## src/rtl/matmul_pkg.sv

```systemverilog
// Shared types and sizing for the MAC-ALU sequencer: FSM states, stream/accumulator widths,
// X buffer and result RAM address field widths.
package matmul_pkg;

    localparam int IN_W       = 32;
    localparam int LOAD_WORDS = 8;
    localparam int MU_W       = 18;
    localparam int N_COL      = 4;
    localparam int N_ROW      = 4;

    localparam int WADDR_W = $clog2(LOAD_WORDS);
    localparam int COL_W   = $clog2(N_COL);
    localparam int ROW_W   = $clog2(N_ROW);
    localparam int RADDR_W = COL_W + ROW_W;

    localparam logic [WADDR_W-1:0] LAST_WORD = WADDR_W'(LOAD_WORDS - 1);
    localparam logic [ROW_W-1:0]   LAST_ROW  = ROW_W'(N_ROW - 1);

    typedef enum logic [2:0] {
        ST_IDLE,
        ST_LOAD,
        ST_RUN,
        ST_DRAIN,
        ST_DONE
    } state_t;

endpackage

```

## src/rtl/matmul_res_wr.sv

```systemverilog
// Result capture: latches MU1..MU4 the cycle after an ALU column-finished pulse and
// serialises them into four result RAM writes at {col,row}.
module matmul_res_wr
    import matmul_pkg::*;
(
    input  logic               clk,
    input  logic               rst,
    input  logic               clr,
    input  logic               web,
    input  logic [MU_W-1:0]    mu1,
    input  logic [MU_W-1:0]    mu2,
    input  logic [MU_W-1:0]    mu3,
    input  logic [MU_W-1:0]    mu4,
    output logic               ram_we,
    output logic [RADDR_W-1:0] ram_addr,
    output logic [MU_W-1:0]    ram_wdata,
    output logic               idle
);

    logic                  cap_pend_p0;
    logic [MU_W-1:0]       hold_p1 [N_ROW];
    logic                  wr_act_p1;
    logic [ROW_W-1:0]      row_p1;
    logic [COL_W-1:0]      wr_col_p1;
    logic [COL_W-1:0]      col;

    always_ff @(posedge clk or negedge rst) begin
        if (!rst) begin
            cap_pend_p0 <= 1'b0;
            wr_act_p1   <= 1'b0;
            row_p1      <= '0;
            wr_col_p1   <= '0;
            col         <= '0;
            for (int i = 0; i < N_ROW; i++) hold_p1[i] <= '0;
        end else begin
            // stage 0: web seen, MU values settle during the following cycle
            cap_pend_p0 <= web;
            // stage 1: capture, then one RAM beat per row
            if (cap_pend_p0) begin
                hold_p1[0] <= mu1;
                hold_p1[1] <= mu2;
                hold_p1[2] <= mu3;
                hold_p1[3] <= mu4;
                wr_act_p1  <= 1'b1;
                row_p1     <= '0;
                wr_col_p1  <= col;
                col        <= col + 1'b1;
            end else if (wr_act_p1) begin
                if (row_p1 == LAST_ROW) wr_act_p1 <= 1'b0;
                row_p1 <= row_p1 + 1'b1;
            end
            if (clr) col <= '0;
        end
    end

    assign ram_we    = wr_act_p1;
    assign ram_addr  = wr_act_p1 ? {wr_col_p1, row_p1} : '0;
    assign ram_wdata = wr_act_p1 ? hold_p1[row_p1] : '0;

    // High already on the final beat so the sequencer can leave DRAIN without a bubble.
    assign idle = !cap_pend_p0 && (!wr_act_p1 || row_p1 == LAST_ROW);

`ifndef SYNTHESIS
    web_overlap_a: assert property (@(posedge clk) disable iff (!rst)
        !(web && (cap_pend_p0 || wr_act_p1)));
`endif

endmodule

```

## src/rtl/matmul_ctrl.sv

```systemverilog
// Sequencer for the 4-row MAC ALU: loads one 8-word matrix, runs one ALU pass, drains results.
// Optional MATMUL_CTRL_CNT_EN adds mat_count, a wrapping count of completed matrices.
module matmul_ctrl
    import matmul_pkg::*;
(
    input  logic               clk,
    input  logic               rst,
    input  logic               start,
    input  logic               in_valid,
    output logic               in_ready,
    input  logic [IN_W-1:0]    in_data,
    output logic               buf_we,
    output logic [WADDR_W-1:0] buf_waddr,
    output logic [IN_W-1:0]    buf_wdata,
    output logic               alu_en,
    input  logic               alu_web,
    input  logic               alu_done,
    input  logic [MU_W-1:0]    mu1,
    input  logic [MU_W-1:0]    mu2,
    input  logic [MU_W-1:0]    mu3,
    input  logic [MU_W-1:0]    mu4,
    output logic               ram_we,
    output logic [RADDR_W-1:0] ram_addr,
    output logic [MU_W-1:0]    ram_wdata,
    output logic               busy,
    output logic               done
`ifdef MATMUL_CTRL_CNT_EN
    ,
    output logic [15:0]        mat_count
`endif
);

    state_t               state;
    state_t               state_nxt;
    logic [WADDR_W-1:0]   load_cnt;
    logic                 xfer;
    logic                 wr_idle;

    assign xfer = in_valid && in_ready;

    always_ff @(posedge clk or negedge rst) begin
        if (!rst) state <= ST_IDLE;
        else      state <= state_nxt;
    end

    always_comb begin
        state_nxt = state;
        in_ready  = 1'b0;
        busy      = 1'b1;
        done      = 1'b0;
        case (state)
            ST_IDLE: begin
                busy = 1'b0;
                if (start) state_nxt = ST_LOAD;
            end
            ST_LOAD: begin
                in_ready = 1'b1;
                if (in_valid && load_cnt == LAST_WORD) state_nxt = ST_RUN;
            end
            ST_RUN: begin
                if (alu_done) state_nxt = ST_DRAIN;
            end
            ST_DRAIN: begin
                if (wr_idle) state_nxt = ST_DONE;
            end
            ST_DONE: begin
                done      = 1'b1;
                state_nxt = ST_IDLE;
            end
            default: state_nxt = ST_IDLE;
        endcase
    end

    always_ff @(posedge clk or negedge rst) begin
        if (!rst) begin
            buf_we    <= 1'b0;
            buf_waddr <= '0;
            buf_wdata <= '0;
            load_cnt  <= '0;
            alu_en    <= 1'b0;
        end else begin
            // p1: accepted word goes to the X buffer one cycle after the handshake
            buf_we <= xfer;
            if (xfer) begin
                buf_waddr <= load_cnt;
                buf_wdata <= in_data;
                load_cnt  <= load_cnt + 1'b1;
            end
            if (state == ST_IDLE) load_cnt <= '0;
            alu_en <= (state_nxt == ST_RUN);
        end
    end

    matmul_res_wr u_res_wr (
        .clk       (clk),
        .rst       (rst),
        .clr       (state == ST_IDLE),
        .web       (alu_web && state == ST_RUN),
        .mu1       (mu1),
        .mu2       (mu2),
        .mu3       (mu3),
        .mu4       (mu4),
        .ram_we    (ram_we),
        .ram_addr  (ram_addr),
        .ram_wdata (ram_wdata),
        .idle      (wr_idle)
    );

`ifdef MATMUL_CTRL_CNT_EN
    logic [15:0] mat_cnt;

    always_ff @(posedge clk or negedge rst) begin
        if (!rst)                 mat_cnt <= '0;
        else if (state == ST_DONE) mat_cnt <= mat_cnt + 16'd1;
    end

    assign mat_count = mat_cnt;
`endif

endmodule

```

## config.mk

```make
export PLATFORM = ihp-sg13g2
export DESIGN_NAME = matmul_ctrl
export DESIGN_NICKNAME = d
export VERILOG_FILES = /design/src/rtl/matmul_pkg.sv /design/src/rtl/matmul_res_wr.sv /design/src/rtl/matmul_ctrl.sv
export SDC_FILE = /design/constraint.sdc
export NUM_CORES = 1
export LEC_CHECK = 0
export ABC_AREA = 0
export BUFFER_PORTS_ARGS = -buffer_cell sg13g2_buf_2
export CAP_MARGIN = 40
export CORE_MARGIN = 30
export CORE_UTILIZATION = 47
export DETAILED_ROUTE_END_ITERATION = 10
export GPL_ROUTABILITY_DRIVEN = 1
export PLACE_DENSITY = 0.83
export SLEW_MARGIN = 20
export SYNTH_ARGS = -nofsm -noshare
export SYNTH_HDL_FRONTEND = slang
export SYNTH_SLANG_ARGS = --single-unit
```

## constraint.sdc

```tcl
create_clock -name clk -period 0.9 [get_ports clk]
set_input_delay 0.135 -clock clk [delete_from_list [all_inputs] [get_ports clk]]
set_output_delay 0.135 -clock clk [all_outputs]
set_load 0.1 [all_outputs]
```

# Word-level counts from Yosys, hierarchy flattened
# Cells that the tools add are included.
# W data, S select, Z words.
[totals]
ff_bits = 123
inputBits = 110
output_inout_bits = 63
elab_cells = 60
[op_classes]
magnitude_cmp = 1
add_sub_neg = 3
n_mux = 22
n_eq_ne = 7
bitwise = 1
reduce_logical = 11
[op_table]
columns = ["operator", "count"]
rows = [
  ["$mux W18", 3],
  ["$bmux W18 S2", 1],
  ["$mux W3", 6],
  ["$pmux W3 S4", 1],
  ["$eq A3 B2 Y1 const B", 3],
  ["$mux W2", 4],
  ["$eq A3 B3 Y1 const B", 2],
  ["$mux W1", 6],
  ["$reduce_bool A2 Y1", 3],
  ["$add A2 B1 Y2 const B", 2],
  ["$logic_and A1 B1 Y1", 4],
  ["$mux W4", 1],
  ["$add A3 B1 Y3 const B", 1],
  ["$eq A3 B1 Y1 const B", 1],
  ["$ge A3 B3 Y1 const B", 1],
  ["$logic_not A3 Y1", 1],
  ["$not A2 Y3", 1],
  ["$eq A2 B2 Y1 const B", 1],
  ["$logic_not A1 Y1", 2],
  ["$logic_or A1 B1 Y1", 1],
]

# Longest topological paths before layout
# Gate-level depths: netlist (run 1).
[logic_depth]
depth_word = 6
ltp_mapped = 6
ltp_nobuf = 5

# Modules after synthesis
# From an unflattened synthesis (run 1), not the netlist that was laid out.
[unflattened]
cells_unflattened = 349
hier_area_um2 = 9873.9
[modules_own_cells]
columns = ["module", "instances", "seq_area_each_um2", "area_each_um2", "cells_per_inst"]
rows = [
  ["matmul_res_wr", 1, 3919.1, 6595.3, 224],
  ["matmul_ctrl", 1, 2106.5, 3278.6, 125],
]

# Worst setup path after synthesis (run 1)
# No wires, ideal clock.
[synth_path]
kind = "reg2reg"
start = "register u_res_wr.wr_act_p1 (netlist: u_res_wr.ram_we)"
end = "register u_res_wr.row_p1[1]"
path_stages_with_launch = 5
setup_slack_ns = -0.467
t_required_ns = 0.778
t_arrival_ns = 1.245
n_path_buf = 1
setup_time_ns = 0.122
period_less_slack_ns = 1.367
path_cell_list = "dfrbpq_1 buf_1 and2_1 xnor2_1 nor2_1"
[synth_via]
elab_chain_cells = 1
[synth_lines]
columns = ["item", "line", "source"]
rows = [
  ["start: declaration", "matmul_res_wr.sv:22", "logic wr_act_p1;"],
  ["start signal: assignment", "matmul_res_wr.sv:30", "wr_act_p1 <= 1'b0;"],
  ["start signal: assignment", "matmul_res_wr.sv:44", "wr_act_p1 <= 1'b1;"],
  ["start signal: assignment", "matmul_res_wr.sv:49", "if (row_p1 == LAST_ROW) wr_act_p1 <= 1'b0;"],
  ["$reduce_bool A2 Y1 (no source line)", "n/a", ""],
  ["end signal: assignment", "matmul_res_wr.sv:50", "row_p1 <= row_p1 + 1'b1;"],
  ["end: declaration", "matmul_res_wr.sv:23", "logic [ROW_W-1:0] row_p1;"],
]
# Every way passes these cells.
# A chain may end at the register's enable or synchronous reset.

# Final worst setup path (run 1)
[layout_path]
start = "register u_res_wr.row_p1[0]"
end = "output ram_wdata[12]"
[layout_via]
elab_chain_cells = 5
[layout_lines]
columns = ["item", "line", "source"]
rows = [
  ["$not A2 Y3 (implied by the code)", "matmul_res_wr.sv:58", "assign ram_wdata = wr_act_p1 ? hold_p1[row_p1] : '0;"],
  ["$bmux W18 S2", "matmul_res_wr.sv:58", ""],
  ["$mux W18 (implied by the code) (2 in a row)", "matmul_res_wr.sv:58", ""],
  ["$mux W18", "matmul_res_wr.sv:58", ""],
  ["end: declaration", "matmul_ctrl.sv:24", "output logic [MU_W-1:0] ram_wdata,"],
]
# Every way passes these cells. The select of a mux whose other input is x is not followed.

==> key figures, run 1 <==
Synth
  – Post-Synthesis Cells: 341
  – Number of register bits inferred by synthesis: 123
  – Synth Flop Type: sg13g2_dfrbpq_1
  – Syn Std Cell Area: 9765 um2
  – Share of synthesized area occupied by flip-flops and latches: 61.71%
  – Synthesized Nets: 451
  – Post-Syn Area per Cell: 28.64 um2
  – Synthesis Warnings: 1
  – Count of different cell masters after synthesis: 24

Timing
  – Achievable Freq: 758.7 MHz
  – Total count of hold-check failures in the final report: 0
  – Worst relative slew slack: 90.27%
  – Unrepaired setup endpoints after global routing: yes
  – Final WS setup: -418.1 ps
  – Max-fanout violation count: 1
  – Final setup violating endpoints: 67
  – Post-Route Skew: 6.402 ps
  – Measured slew at the worst slew-check pin: 244.0 ps
  – Max-slew violation count: 0
  – Setup TNS: -14880 ps
  – Time the worst path needs with I/O delays and setup: 1318 ps
  – Tcrit/Tclk final: 146.5%

Clock network
  – Worst-Skew Late Latency: 360 ps
  – Clock-pin slew on the worst setup and hold paths: 20 ps
  – Number of buffers added by the clock tree synthesis step: 49
  – Root cell of the clock tree: sg13g2_buf_8
  – Clock buffer depth: 3
  – TritonCTS clock tree: built
  – Number of levels in the clock H-tree: 5
  – CTS sink cnt: 123

Placed design
  – Post-place instance area: 12710 um2
  – Last weighted congestion value of the routability-driven placer: 0.5949
  – IO Port Bufs: 172
  – Detailed placement HPWL: 18020 um

Worst setup path
  – Total buffers and inverters traversed by the critical path: 3
  – Largest driver fanout on the critical path: 8
  – Category of the worst setup path launch point: flop
  – Most common cell type on the critical path: sg13g2_buf_16
  – Crit path cell chain: buf_8 -> buf_16 -> mux4_1 -> and2_2 -> buf_16
  – Slowest stage delay, CP: 230 ps
  – Kind of end point of the critical path: primary output
  – Crit path kind: reg -> out
  – Critical Path RT: 760 ps
  – Cell with the largest stage delay on the worst path: sg13g2_mux4_1
  – Kind of cell adding the most delay to the critical path: buffers and inverters
  – Crit path DAT: 1180 ps

Pwr
  – VDD IR-drop max: 22860 uV
  – Leakage power of the design: 473.2 nW
  – Ratio of total power to cell area: 1449 nW/um2

Global route
  – All-Layer GR Usage: 9.054%
  – First-pass GRT wire length: 41180 um
  – Grt total ovfl: 0
  – Global routing usage on Metal2: 23.27%
  – Most used routing layer in global routing: Metal2
  – Grt Metal4 use: 0.3894%
  – Metal3 Use GR: 13.65%
  – Via count of the first global-routing pass: 4886
  – Number of antenna violations at the first check in global routing: 0
  – Largest net degree at the start of global routing: 17

Floorplan
  – I/O pins: 173
  – Std-Cell Core Area: 20620 um2
  – Cell Rows: 38
  – Tap cell count: 0
  – Die Wd: 204.1 um
  – Initial cell density of the core: 47.37%
  – Full die area: 41670 um2
  – Chip Height: 204.1 um

Route
  – Post-DR vias/cell: 5.815
  – Count of antenna-violating nets left after detailed routing: 0
  – Vias after detailed routing: 4379
  – Drt pass-1 iters: 4
  – Total DRC errors in the routed layout: 0
  – Drt wl/cell: 39.14 um
  – Total wire length: 29470 um
  – Count of routing violations after the opening detailed-route iteration: 213

Final layout
  – Share of post-route cells with drive strength above 1: 44.36%
  – Area of all placed cells without fillers: 17080 um2
  – ANT cells: 0
  – Final #Nets: 859
  – Synthesis-to-layout area growth: 74.88%

Status
  – Violations in the final reports: fanout limit, setup timing
  – Status: finished, violations left

Run
  – Max-cap viol count: 0

Min path
  – Path type of the worst min-delay path: in -> async
## Yosys cell counts, types with 5 or more instances
| library cell | instances | area [um2] |
|---|---|---|
| sg13g2_nand2_1 | 5 | 36.29 |
| sg13g2_mux4_1 | 18 | 685.8 |
| sg13g2_buf_1 | 5 | 36.29 |
| sg13g2_inv_1 | 7 | 38.10 |
| sg13g2_and2_1 | 22 | 199.6 |
| sg13g2_nor2_1 | 9 | 65.32 |
| sg13g2_xnor2_1 | 6 | 87.09 |
| sg13g2_mux2_2 | 7 | 139.7 |
| sg13g2_mux2_1 | 102 | 1851 |
| sg13g2_dfrbpq_1 | 123 | 6026 |
| sg13g2_buf_2 | 6 | 54.43 |
## area by class of cell
cell class                 instances  area, um2
clock buffer                      50       1511
clock inverter                     5      27.22
fill                             582       3538
inverter                           7      58.06
multi-input combinational        188       3362
sequential                       123       6038
timing repair buffer             380       6080
## placed cells by master (no fill, tap or decap), types with 16 or more instances in the layout
cell | Yosys | routed
sg13g2_mux4_1 | 18 | 18
sg13g2_dlygate4sd3_1 | 0 | 106
sg13g2_and2_2 | 0 | 22
sg13g2_buf_2 | 6 | 133
sg13g2_buf_8 | 4 | 88
sg13g2_buf_16 | 4 | 45
sg13g2_buf_1 | 5 | 42
sg13g2_buf_4 | 4 | 16
sg13g2_dfrbpq_1 | 123 | 116
sg13g2_mux2_1 | 102 | 102
## cells by family (layout without fill, tap and decap cells)
| group | after synthesis | after routing | synth area share, % |
|---|---|---|---|
| multiplexers | 127 | 127 | 27.41 |
| flip-flops | 123 | 123 | 61.71 |
| AND/OR/NAND/NOR | 47 | 47 | 4.422 |
| buffers and inverters | 30 | 442 | 4.738 |
| AO/OA/AOI/OAI | 7 | 7 | 0.6875 |
| XOR/XNOR | 7 | 7 | 1.041 |
## routing by layer
| metal | vias up | wire length, um |
|---|---|---|
| Metal5 | - | 0 |
| Metal4 | 0 | 798 |
| Metal2 | 2123 | 16410 |
| Metal3 | 88 | 12270 |
| Metal1 | 2168 | - |
## where the power goes
| part | internal [mW] | switching (mW) |
|---|---|---|
| clock network | 5.29 | 2.14 |
| logic | 3.80 | 3.87 |
| registers | 9.01 | 0.643 |
## through the flow
stage | total power [mW] | hold slack (ps) | cells | setup slack [ps] | util (%)
CTS | 23.91 | 3.008 | 742 | -425.9 | 80.92
floorplan | 13.97 | 230.5 | 341 | -106.6 | -
detailed placement | 15.46 | 300.2 | 561 | -206.2 | 61.65
global placement | 15.36 | 294.8 | 559 | -106.0 | 61.58
global route | 25.40 | 53.47 | 753 | -478.3 | 82.84
finish | 24.74 | 60.53 | 753 | -418.1 | 82.84
## sequential cells by signal, indices dropped and copies added (netlist names), 2 cells and up
register / flops
u_res_wr.row_p1: 2
buf_wdata: 32
buf_waddr: 3
u_res_wr.col: 2
state: 3
load_cnt: 3
u_res_wr.wr_col_p1: 2
u_res_wr.hold_p1: 72
## worst register-to-register path, delay by kind of cell (launching register included)
| family | cells | stage delay [ps] |
|---|---|---|
| buffers and inverters | 5 | 450 |
| DFF | 1 | 200 |
| muxes | 1 | 190 |
| and+or+nand+nor | 2 | 160 |
## final timing paths
path | slack (ps) | start | cells after the start | end
setup / recovery | -420 | u_res_wr.row_p1[0] | 5 | ram_wdata[12]
hold / removal | 60 | rst | 1 | buf_wdata[29]
setup reg to reg | -220 | state[0] | 8 | buf_wdata[17]
max in group asynchronous | 340 | rst | 4 | u_res_wr.hold_p1[30]
hold reg to reg | 320 | u_res_wr.hold_p1[52] | 1 | u_res_wr.hold_p1[52]
min in group clk | 80 | start | 4 | state[0]
## repair_timing
action	4_1_cts	5_1_grt
pin swaps	7	9
hold buffers	105	1
endpoints found under the setup margin	91	103
setup buffers	21	11
resized for setup	87	42
endpoints found under the hold margin	105	1
Note: power is estimated with default switching activity, not from simulation.
==> run 2: changes to the inputs <==
--- a/config.mk
+++ b/config.mk
@@ -12,7 +12,7 @@
 export CORE_UTILIZATION = 47
 export DETAILED_ROUTE_END_ITERATION = 10
 export GPL_ROUTABILITY_DRIVEN = 1
-export PLACE_DENSITY = 0.83
+export PLACE_DENSITY = 0.78
 export SLEW_MARGIN = 20
 export SYNTH_ARGS = -nofsm -noshare
 export SYNTH_HDL_FRONTEND = slang
==> key figures, run 2 (synthesis results as in run 1) <==
Final layout
  – Max reg flops: 72 (unchanged)
  – ANT cells: 0 (unchanged)
  – Synthesis-to-layout area growth: 75.59%
  – Most common cell after layout, fill and taps aside: sg13g2_buf_2
  – Largest registers: u_res_wr.hold_p1 x72, buf_wdata x32
  – Commonest cells after routing, fill and taps aside: 129 x sg13g2_buf_2, 115 x sg13g2_dfrbpq_1, 106 x sg13g2_dlygate4sd3_1
  – Final #Nets: 853 (-0.70%)
  – Share of post-route cells with drive strength above 1: 45.04% (+0.68 points)
  – Fin util: 83.17% (+0.33 points)
  – Area of all placed cells without fillers: 17150 um2 (+0.40%)
  – Most flops, register: u_res_wr.hold_p1
  – Post-layout instance count excluding filler cells: 746 (-0.93%)

Floorplan
  – Full die area: 41670 um2 (unchanged)
  – Die Wd: 204.1 um (unchanged)
  – Chip Height: 204.1 um (unchanged)
  – Tap cell count: 0 (unchanged)
  – Initial cell density of the core: 47.37% (unchanged)
  – Cell Rows: 38 (unchanged)
  – Std-Cell Core Area: 20620 um2 (unchanged)
  – I/O pins: 173 (unchanged)

Pwr
  – Leakage power of the design: 476.0 nW (+0.60%)
  – Ratio of total power to cell area: 1462 nW/um2 (+0.89%)
  – VDD IR-drop max: 38900 uV (+70%)

Timing
  – Post-Route Skew: 7.298 ps (+0.8954 ps)
  – Tcrit/Tclk final: 145.9% (-0.58 points)
  – Achievable Freq: 761.7 MHz (+0.39%)
  – Unrepaired setup endpoints after global routing: yes
  – Measured slew at the worst slew-check pin: 224.2 ps (-19.84 ps)
  – Worst relative slew slack: 91.06% (+0.79 points)
  – Total count of hold-check failures in the final report: 0 (unchanged)
  – Max-slew violation count: 0 (unchanged)
  – Final WS setup: -412.9 ps (+5.178 ps)
  – Final setup violating endpoints: 67 (unchanged)
  – Setup TNS: -11250 ps (+3627 ps)
  – Time the worst path needs with I/O delays and setup: 1313 ps (-5.178 ps)
  – Max-fanout violation count: 1 (unchanged)

Clock network
  – Clock-pin slew on the worst setup and hold paths: 20 ps (about the same)
  – Clock buffer depth: 3 (unchanged)
  – CTS sink cnt: 123 (unchanged)
  – Number of levels in the clock H-tree: 5 (unchanged)
  – Root cell of the clock tree: sg13g2_buf_8
  – Worst-Skew Late Latency: 360 ps (about the same)
  – TritonCTS clock tree: built
  – Number of buffers added by the clock tree synthesis step: 49 (unchanged)

Global route
  – First-pass GRT wire length: 39970 um (-3.0%)
  – Largest net degree at the start of global routing: 17 (unchanged)
  – Via count of the first global-routing pass: 4820 (-1.4%)
  – All-Layer GR Usage: 8.753% (-0.30 points)
  – Number of antenna violations at the first check in global routing: 0 (unchanged)
  – Grt total ovfl: 0 (unchanged)

Worst setup path
  – Critical Path RT: 760 ps (about the same)
  – Kind of end point of the critical path: primary output
  – Endpoint of the worst register-to-register path: state[0]
  – Slack of the worst reg-to-reg path: -160 ps (+60 ps)
  – Cell with the largest stage delay on the worst path: sg13g2_mux4_1
  – Slowest stage delay, CP: 230 ps (about the same)
  – Crit path kind: reg -> out
  – Largest driver fanout on the critical path: 3 (-5)
  – Crit path DAT: 1180 ps (about the same)
  – R2R depth: 9 (+1)
  – Crit path cell chain: buf_2 -> buf_8 -> mux4_1 -> and2_2 -> buf_16
  – Worst flop-to-flop path startpoint: u_res_wr.row_p1[0]
  – Category of the worst setup path launch point: flop

Placed design
  – Detailed placement HPWL: 17680 um (-1.9%)
  – Last weighted congestion value of the routability-driven placer: 0.5987 (+0.64%)
  – Post-place instance area: 12660 um2 (-0.39%)
  – Placement Setup Slack: -106.2 ps (+99.99 ps)
  – Post-placement cell count: 555 (-1.1%)
  – IO Port Bufs: 172 (unchanged)

Min path
  – Path type of the worst min-delay path: in -> async

Run
  – Max-cap viol count: 0 (unchanged)

Status
  – Status: finished, violations left
  – Violations in the final reports: fanout limit, setup timing

Route
  – Count of antenna-violating nets left after detailed routing: 0 (unchanged)
  – Drt wl/cell: 38.78 um (-0.92%)
  – Total DRC errors in the routed layout: 0 (unchanged)
  – Count of routing violations after the opening detailed-route iteration: 219 (+2.8%)
  – Total wire length: 28930 um (-1.8%)
  – Post-DR vias/cell: 5.854 (+0.66%)
  – Drt pass-1 iters: 4 (unchanged)
  – Vias after detailed routing: 4367 (-0.27%)
run 2: changes by cell type in the layout (fill, tap and decap cells not counted), sizes merged:
cell / previous run / this run
buf: 324 / 317
run 2: power by group:
part           internal [mW]  switching [mW]
clock network           5.27            2.13
registers               9.01           0.659
logic                   4.05            3.93
total                   18.3            6.72
run 2: worst max-delay path: cells and delay by family, from the launching register on:
family                 cells  cell delay (ps)
DFF                        1              210
muxes                      1              230
and+or+nand+nor            1              120
buffers and inverters      3              260
run 2: metal layers:
| layer | wire (um) | vias up | global-route usage [%] | share of wire (%) |
|---|---|---|---|---|
| Metal3 | 12490 | 64 | 13.88 | 43 |
| Metal4 | 341 | 0 | 0 | 1.2 |
| Metal1 | - | 2153 | - | - |
| Metal2 | 16100 | 2150 | 22.00 | 56 |
| Metal5 | 0 | - | 0 | 0 |
run 2: metrics by stage:
stage / power [mW] / hold WS, ps
2_1_floorplan: 13.97 / 230.5
3_3_place_gp: 15.40 / 290.5
3_5_place_dp: 15.51 / 299.2
4_1_cts: 24.00 / 49.85
5_1_grt: 25.68 / 68.30
6_report: 25.06 / 57.57
run 2: final cells by class:
cell class	count	area, um2
Timing Repair Buffer	374	6160
Sequential cell	123	6040
Fill cell	557	3469
Multi-Input combinational cell	188	3362
Clock buffer	49	1504
Inverter	7	52.62
Clock inverter	5	27.22
run 2: repair_timing:
item / CTS / global route
pin swaps: 15 / 10
setup buffers: 19 / 17
gates cloned: 0 / 0
endpoints found under the hold margin: 106 / 0
endpoints found under the setup margin: 95 / 93
resized for setup: 83 / 63
hold buffers: 106 / 0
run 2: worst max-delay path by stage:
stage / start / endpoint / slack, ps / depth (start not counted)
final: u_res_wr.row_p1[0] / ram_wdata[8] / -410 / 5
after global routing: u_res_wr.row_p1[0] / ram_wdata[1] / -470 / 5
after CTS: u_res_wr.row_p1[0] / ram_wdata[3] / -420 / 5
after floorplan: u_res_wr.ram_we / u_res_wr.row_p1[1] / -110 / 4
after detailed placement: u_res_wr.row_p1[0] / ram_wdata[4] / -110 / 4
after global placement: u_res_wr.row_p1[0] / ram_wdata[5] / -90 / 5
==> run 3: changes to the inputs <==
--- a/config.mk
+++ b/config.mk
@@ -13,7 +13,8 @@
 export DETAILED_ROUTE_END_ITERATION = 10
 export GPL_ROUTABILITY_DRIVEN = 1
 export PLACE_DENSITY = 0.78
-export SLEW_MARGIN = 20
+export SLEW_MARGIN = 15
 export SYNTH_ARGS = -nofsm -noshare
 export SYNTH_HDL_FRONTEND = slang
 export SYNTH_SLANG_ARGS = --single-unit
+export TNS_END_PERCENT = 30
==> constraint.sdc (replaced) <==
create_clock -name clk -period 0.9 [get_ports clk]
set_input_delay 0.135 -clock clk [delete_from_list [all_inputs] [get_ports clk]]
set_output_delay 0.135 -clock clk [all_outputs]
set_load 0.005 [all_outputs]
==> key figures, run 3 (synthesis results as in run 1) <==
Final layout
  – Most common cell after layout, fill and taps aside: sg13g2_buf_2
  – Synthesis-to-layout area growth: 57.49%
  – Area of all placed cells without fillers: 15380 um2 (-10%)
  – Sequential cell area in the final layout: 6038 um2 (about the same)
  – Most flops, register: u_res_wr.hold_p1
  – Multi-input combinational cell area: 3293 um2 (-2.1%)
  – Fin util: 74.60% (-8.6 points)
  – Filler cells: 704 (+26%)
  – Commonest cells after routing, fill and taps aside: 186 x sg13g2_buf_2, 116 x sg13g2_dfrbpq_1, 107 x sg13g2_dlygate4sd3_1
  – Max reg flops: 72 (unchanged)
  – ANT cells: 0 (unchanged)
  – Final #Nets: 836 (-2.0%)
  – Share of post-route cells with drive strength above 1: 39.86% (-5.2 points)
  – Largest registers: u_res_wr.hold_p1 x72, buf_wdata x32

Clock network
  – TritonCTS clock tree: built
  – Number of levels in the clock H-tree: 5 (unchanged)
  – Root cell of the clock tree: sg13g2_buf_8
  – Clock-pin slew on the worst setup and hold paths: 20 ps (about the same)
  – Clock buffer depth: 3 (unchanged)
  – Number of buffers added by the clock tree synthesis step: 49 (unchanged)
  – Worst-Skew Late Latency: 360 ps (about the same)
  – CTS sink cnt: 123 (unchanged)

Placed design
  – IO Port Bufs: 172 (unchanged)
  – Post-place instance area: 11840 um2 (-6.5%)
  – Placement Setup Slack: -80.32 ps (+25.88 ps)
  – Last weighted congestion value of the routability-driven placer: 0.6009 (+0.37%)
  – Detailed placement HPWL: 17200 um (-2.7%)

Timing
  – Final setup violating endpoints: 46 (-31%)
  – Post-Route Skew: 3.815 ps (-3.483 ps)
  – Unrepaired setup endpoints after global routing: yes
  – Worst relative slew slack: 92.25% (+1.2 points)
  – Max-slew violation count: 0 (unchanged)
  – Measured slew at the worst slew-check pin: 194.2 ps (-29.96 ps)
  – Total count of hold-check failures in the final report: 0 (unchanged)
  – Achievable Freq: 790.8 MHz (+3.8%)
  – Tcrit/Tclk final: 140.5% (-5.4 points)
  – Final WS setup: -364.6 ps (+48.36 ps)
  – Max-fanout violation count: 1 (unchanged)
  – Time the worst path needs with I/O delays and setup: 1265 ps (-48.36 ps)

Pwr
  – Switching part of the total power: 18.50% (-8.3 points)
  – Int Power: 17.04 mW (-7.1%)
  – Comb power frac: 19.5% (-12 points)
  – Leakage power of the design: 521.8 nW (+9.6%)
  – VDD IR-drop max: 20510 uV (-47%)
  – Ratio of total power to cell area: 1360 nW/um2 (-7.0%)
  – Switching power summed over all nets: 3.870 mW (-42%)
  – PnR Total Power: 20.92 mW (-17%)
  – Proportion of power drawn by the clock network: 35.2% (+5.7 points)
  – Proportion of power drawn by flip-flops and latches: 45.4% (+6.8 points)

Route
  – Post-DR vias/cell: 5.570 (-4.9%)
  – Count of routing violations after the opening detailed-route iteration: 177 (-19%)
  – Vias after detailed routing: 4066 (-6.9%)
  – Drt wl/cell: 33.95 um (-12%)
  – Highest metal layer with signal wires: Metal4
  – Total wire length: 24790 um (-14%)
  – Metal2 wire length: 13350 um (-17%)
  – Count of antenna-violating nets left after detailed routing: 0 (unchanged)
  – Total Metal3 wirelength after detailed routing: 11190 um (-10%)
  – Metal4 routed WL: 238 um (-30%)
  – Total DRC errors in the routed layout: 0 (unchanged)
  – Drt pass-1 iters: 4 (unchanged)

Global route
  – First-pass GRT wire length: 36120 um (-9.6%)
  – Via count of the first global-routing pass: 4663 (-3.3%)
  – Number of antenna violations at the first check in global routing: 0 (unchanged)
  – Grt total ovfl: 0 (unchanged)
  – Largest net degree at the start of global routing: 17 (unchanged)
  – All-Layer GR Usage: 7.810% (-0.94 points)

Worst setup path
  – Crit path kind: reg -> out
  – Category of the worst setup path launch point: flop
  – Crit path DAT: 1130 ps (-50 ps)
  – Critical Path Source: u_res_wr.row_p1[0]
  – Slack of the worst reg-to-reg path: -50 ps (+110 ps)
  – Critical Path RT: 760 ps (about the same)
  – Worst flop-to-flop path startpoint: state[2]
  – Kind of end point of the critical path: primary output
  – Largest driver fanout on the critical path: 5 (+2)

Floorplan
  – Chip Height: 204.1 um (unchanged)
  – Full die area: 41670 um2 (unchanged)
  – Die Wd: 204.1 um (unchanged)
  – Initial cell density of the core: 47.37% (unchanged)
  – Tap cell count: 0 (unchanged)
  – I/O pins: 173 (unchanged)
  – Cell Rows: 38 (unchanged)
  – Std-Cell Core Area: 20620 um2 (unchanged)

Min path
  – Path type of the worst min-delay path: in -> reg
  – Launch point of the worst hold path: start

Run
  – Max-cap viol count: 0 (unchanged)

Status
  – Violations in the final reports: fanout limit, setup timing
  – Status: finished, violations left
[run 3: changes by cell type in the layout (fill, tap and decap cells not counted), sizes merged]
cell         delta
buf            -17
dlygate4sd3     +1
[run 3: through the flow]
step	std cells	hold WS [ps]	TNS, ps
after CTS	724	59.90	-7993
after floorplan	341	230.5	-331.4
after detailed placement	561	300.0	-1113
final	730	83.00	-7748
after global placement	559	287.7	-332.2
after global routing	730	84.51	-10910
[run 3: power by group through the flow]
stage | registers, mW | logic [mW] | clock network [mW]
after floorplan | 9.35 | 2.29 | 0
after global placement | 9.47 | 3.45 | 0
after detailed placement | 9.49 | 3.54 | 0
after CTS | 9.48 | 4.00 | 7.40
after global routing | 9.58 | 4.31 | 7.70
final | 9.49 | 4.07 | 7.36
[run 3: layout make-up]
cell class | instances | area share [%]
clock buffers | 50 | 9.828
multi-input cells | 188 | 21.41
inverters | 7 | 0.3775
repair buffers | 357 | 28.94
clock inverters | 5 | 0.1770
flip-flops and latches | 123 | 39.26
[run 3: final timing paths]
check | end | depth (start not counted)
max | ram_wdata[7] | 4
min | state[0] | 4
max reg2reg | buf_wdata[18] | 5
min reg2reg | u_res_wr.wr_col_p1[0] | 2
max in group asynchronous | u_res_wr.hold_p1[39] | 6
min in group asynchronous | buf_wdata[29] | 2
[run 3: worst max-delay path, cell delays in order, from the launching register on]
cell,delay (ps)
sg13g2_dfrbpq_2,230
sg13g2_buf_2,130
sg13g2_mux4_1,240
sg13g2_and2_1,90
sg13g2_buf_2,80
[run 3: repair_timing]
| action | 4_1_cts | 5_1_grt |
|---|---|---|
| setup buffers | 1 | 6 |
| pin swaps | 9 | 3 |
| hold buffers | 107 | 0 |
| hold endpoints to repair | 108 | 0 |
| setup endpoints to repair | 50 | 72 |
| gates resized for setup | 20 | 16 |
[run 3: metal layers]
layer	GRT usage [%]	up-vias
Metal3	12.79	41
Metal5	0	-
Metal2	19.11	1915
Metal1	-	2110
Metal4	0	0
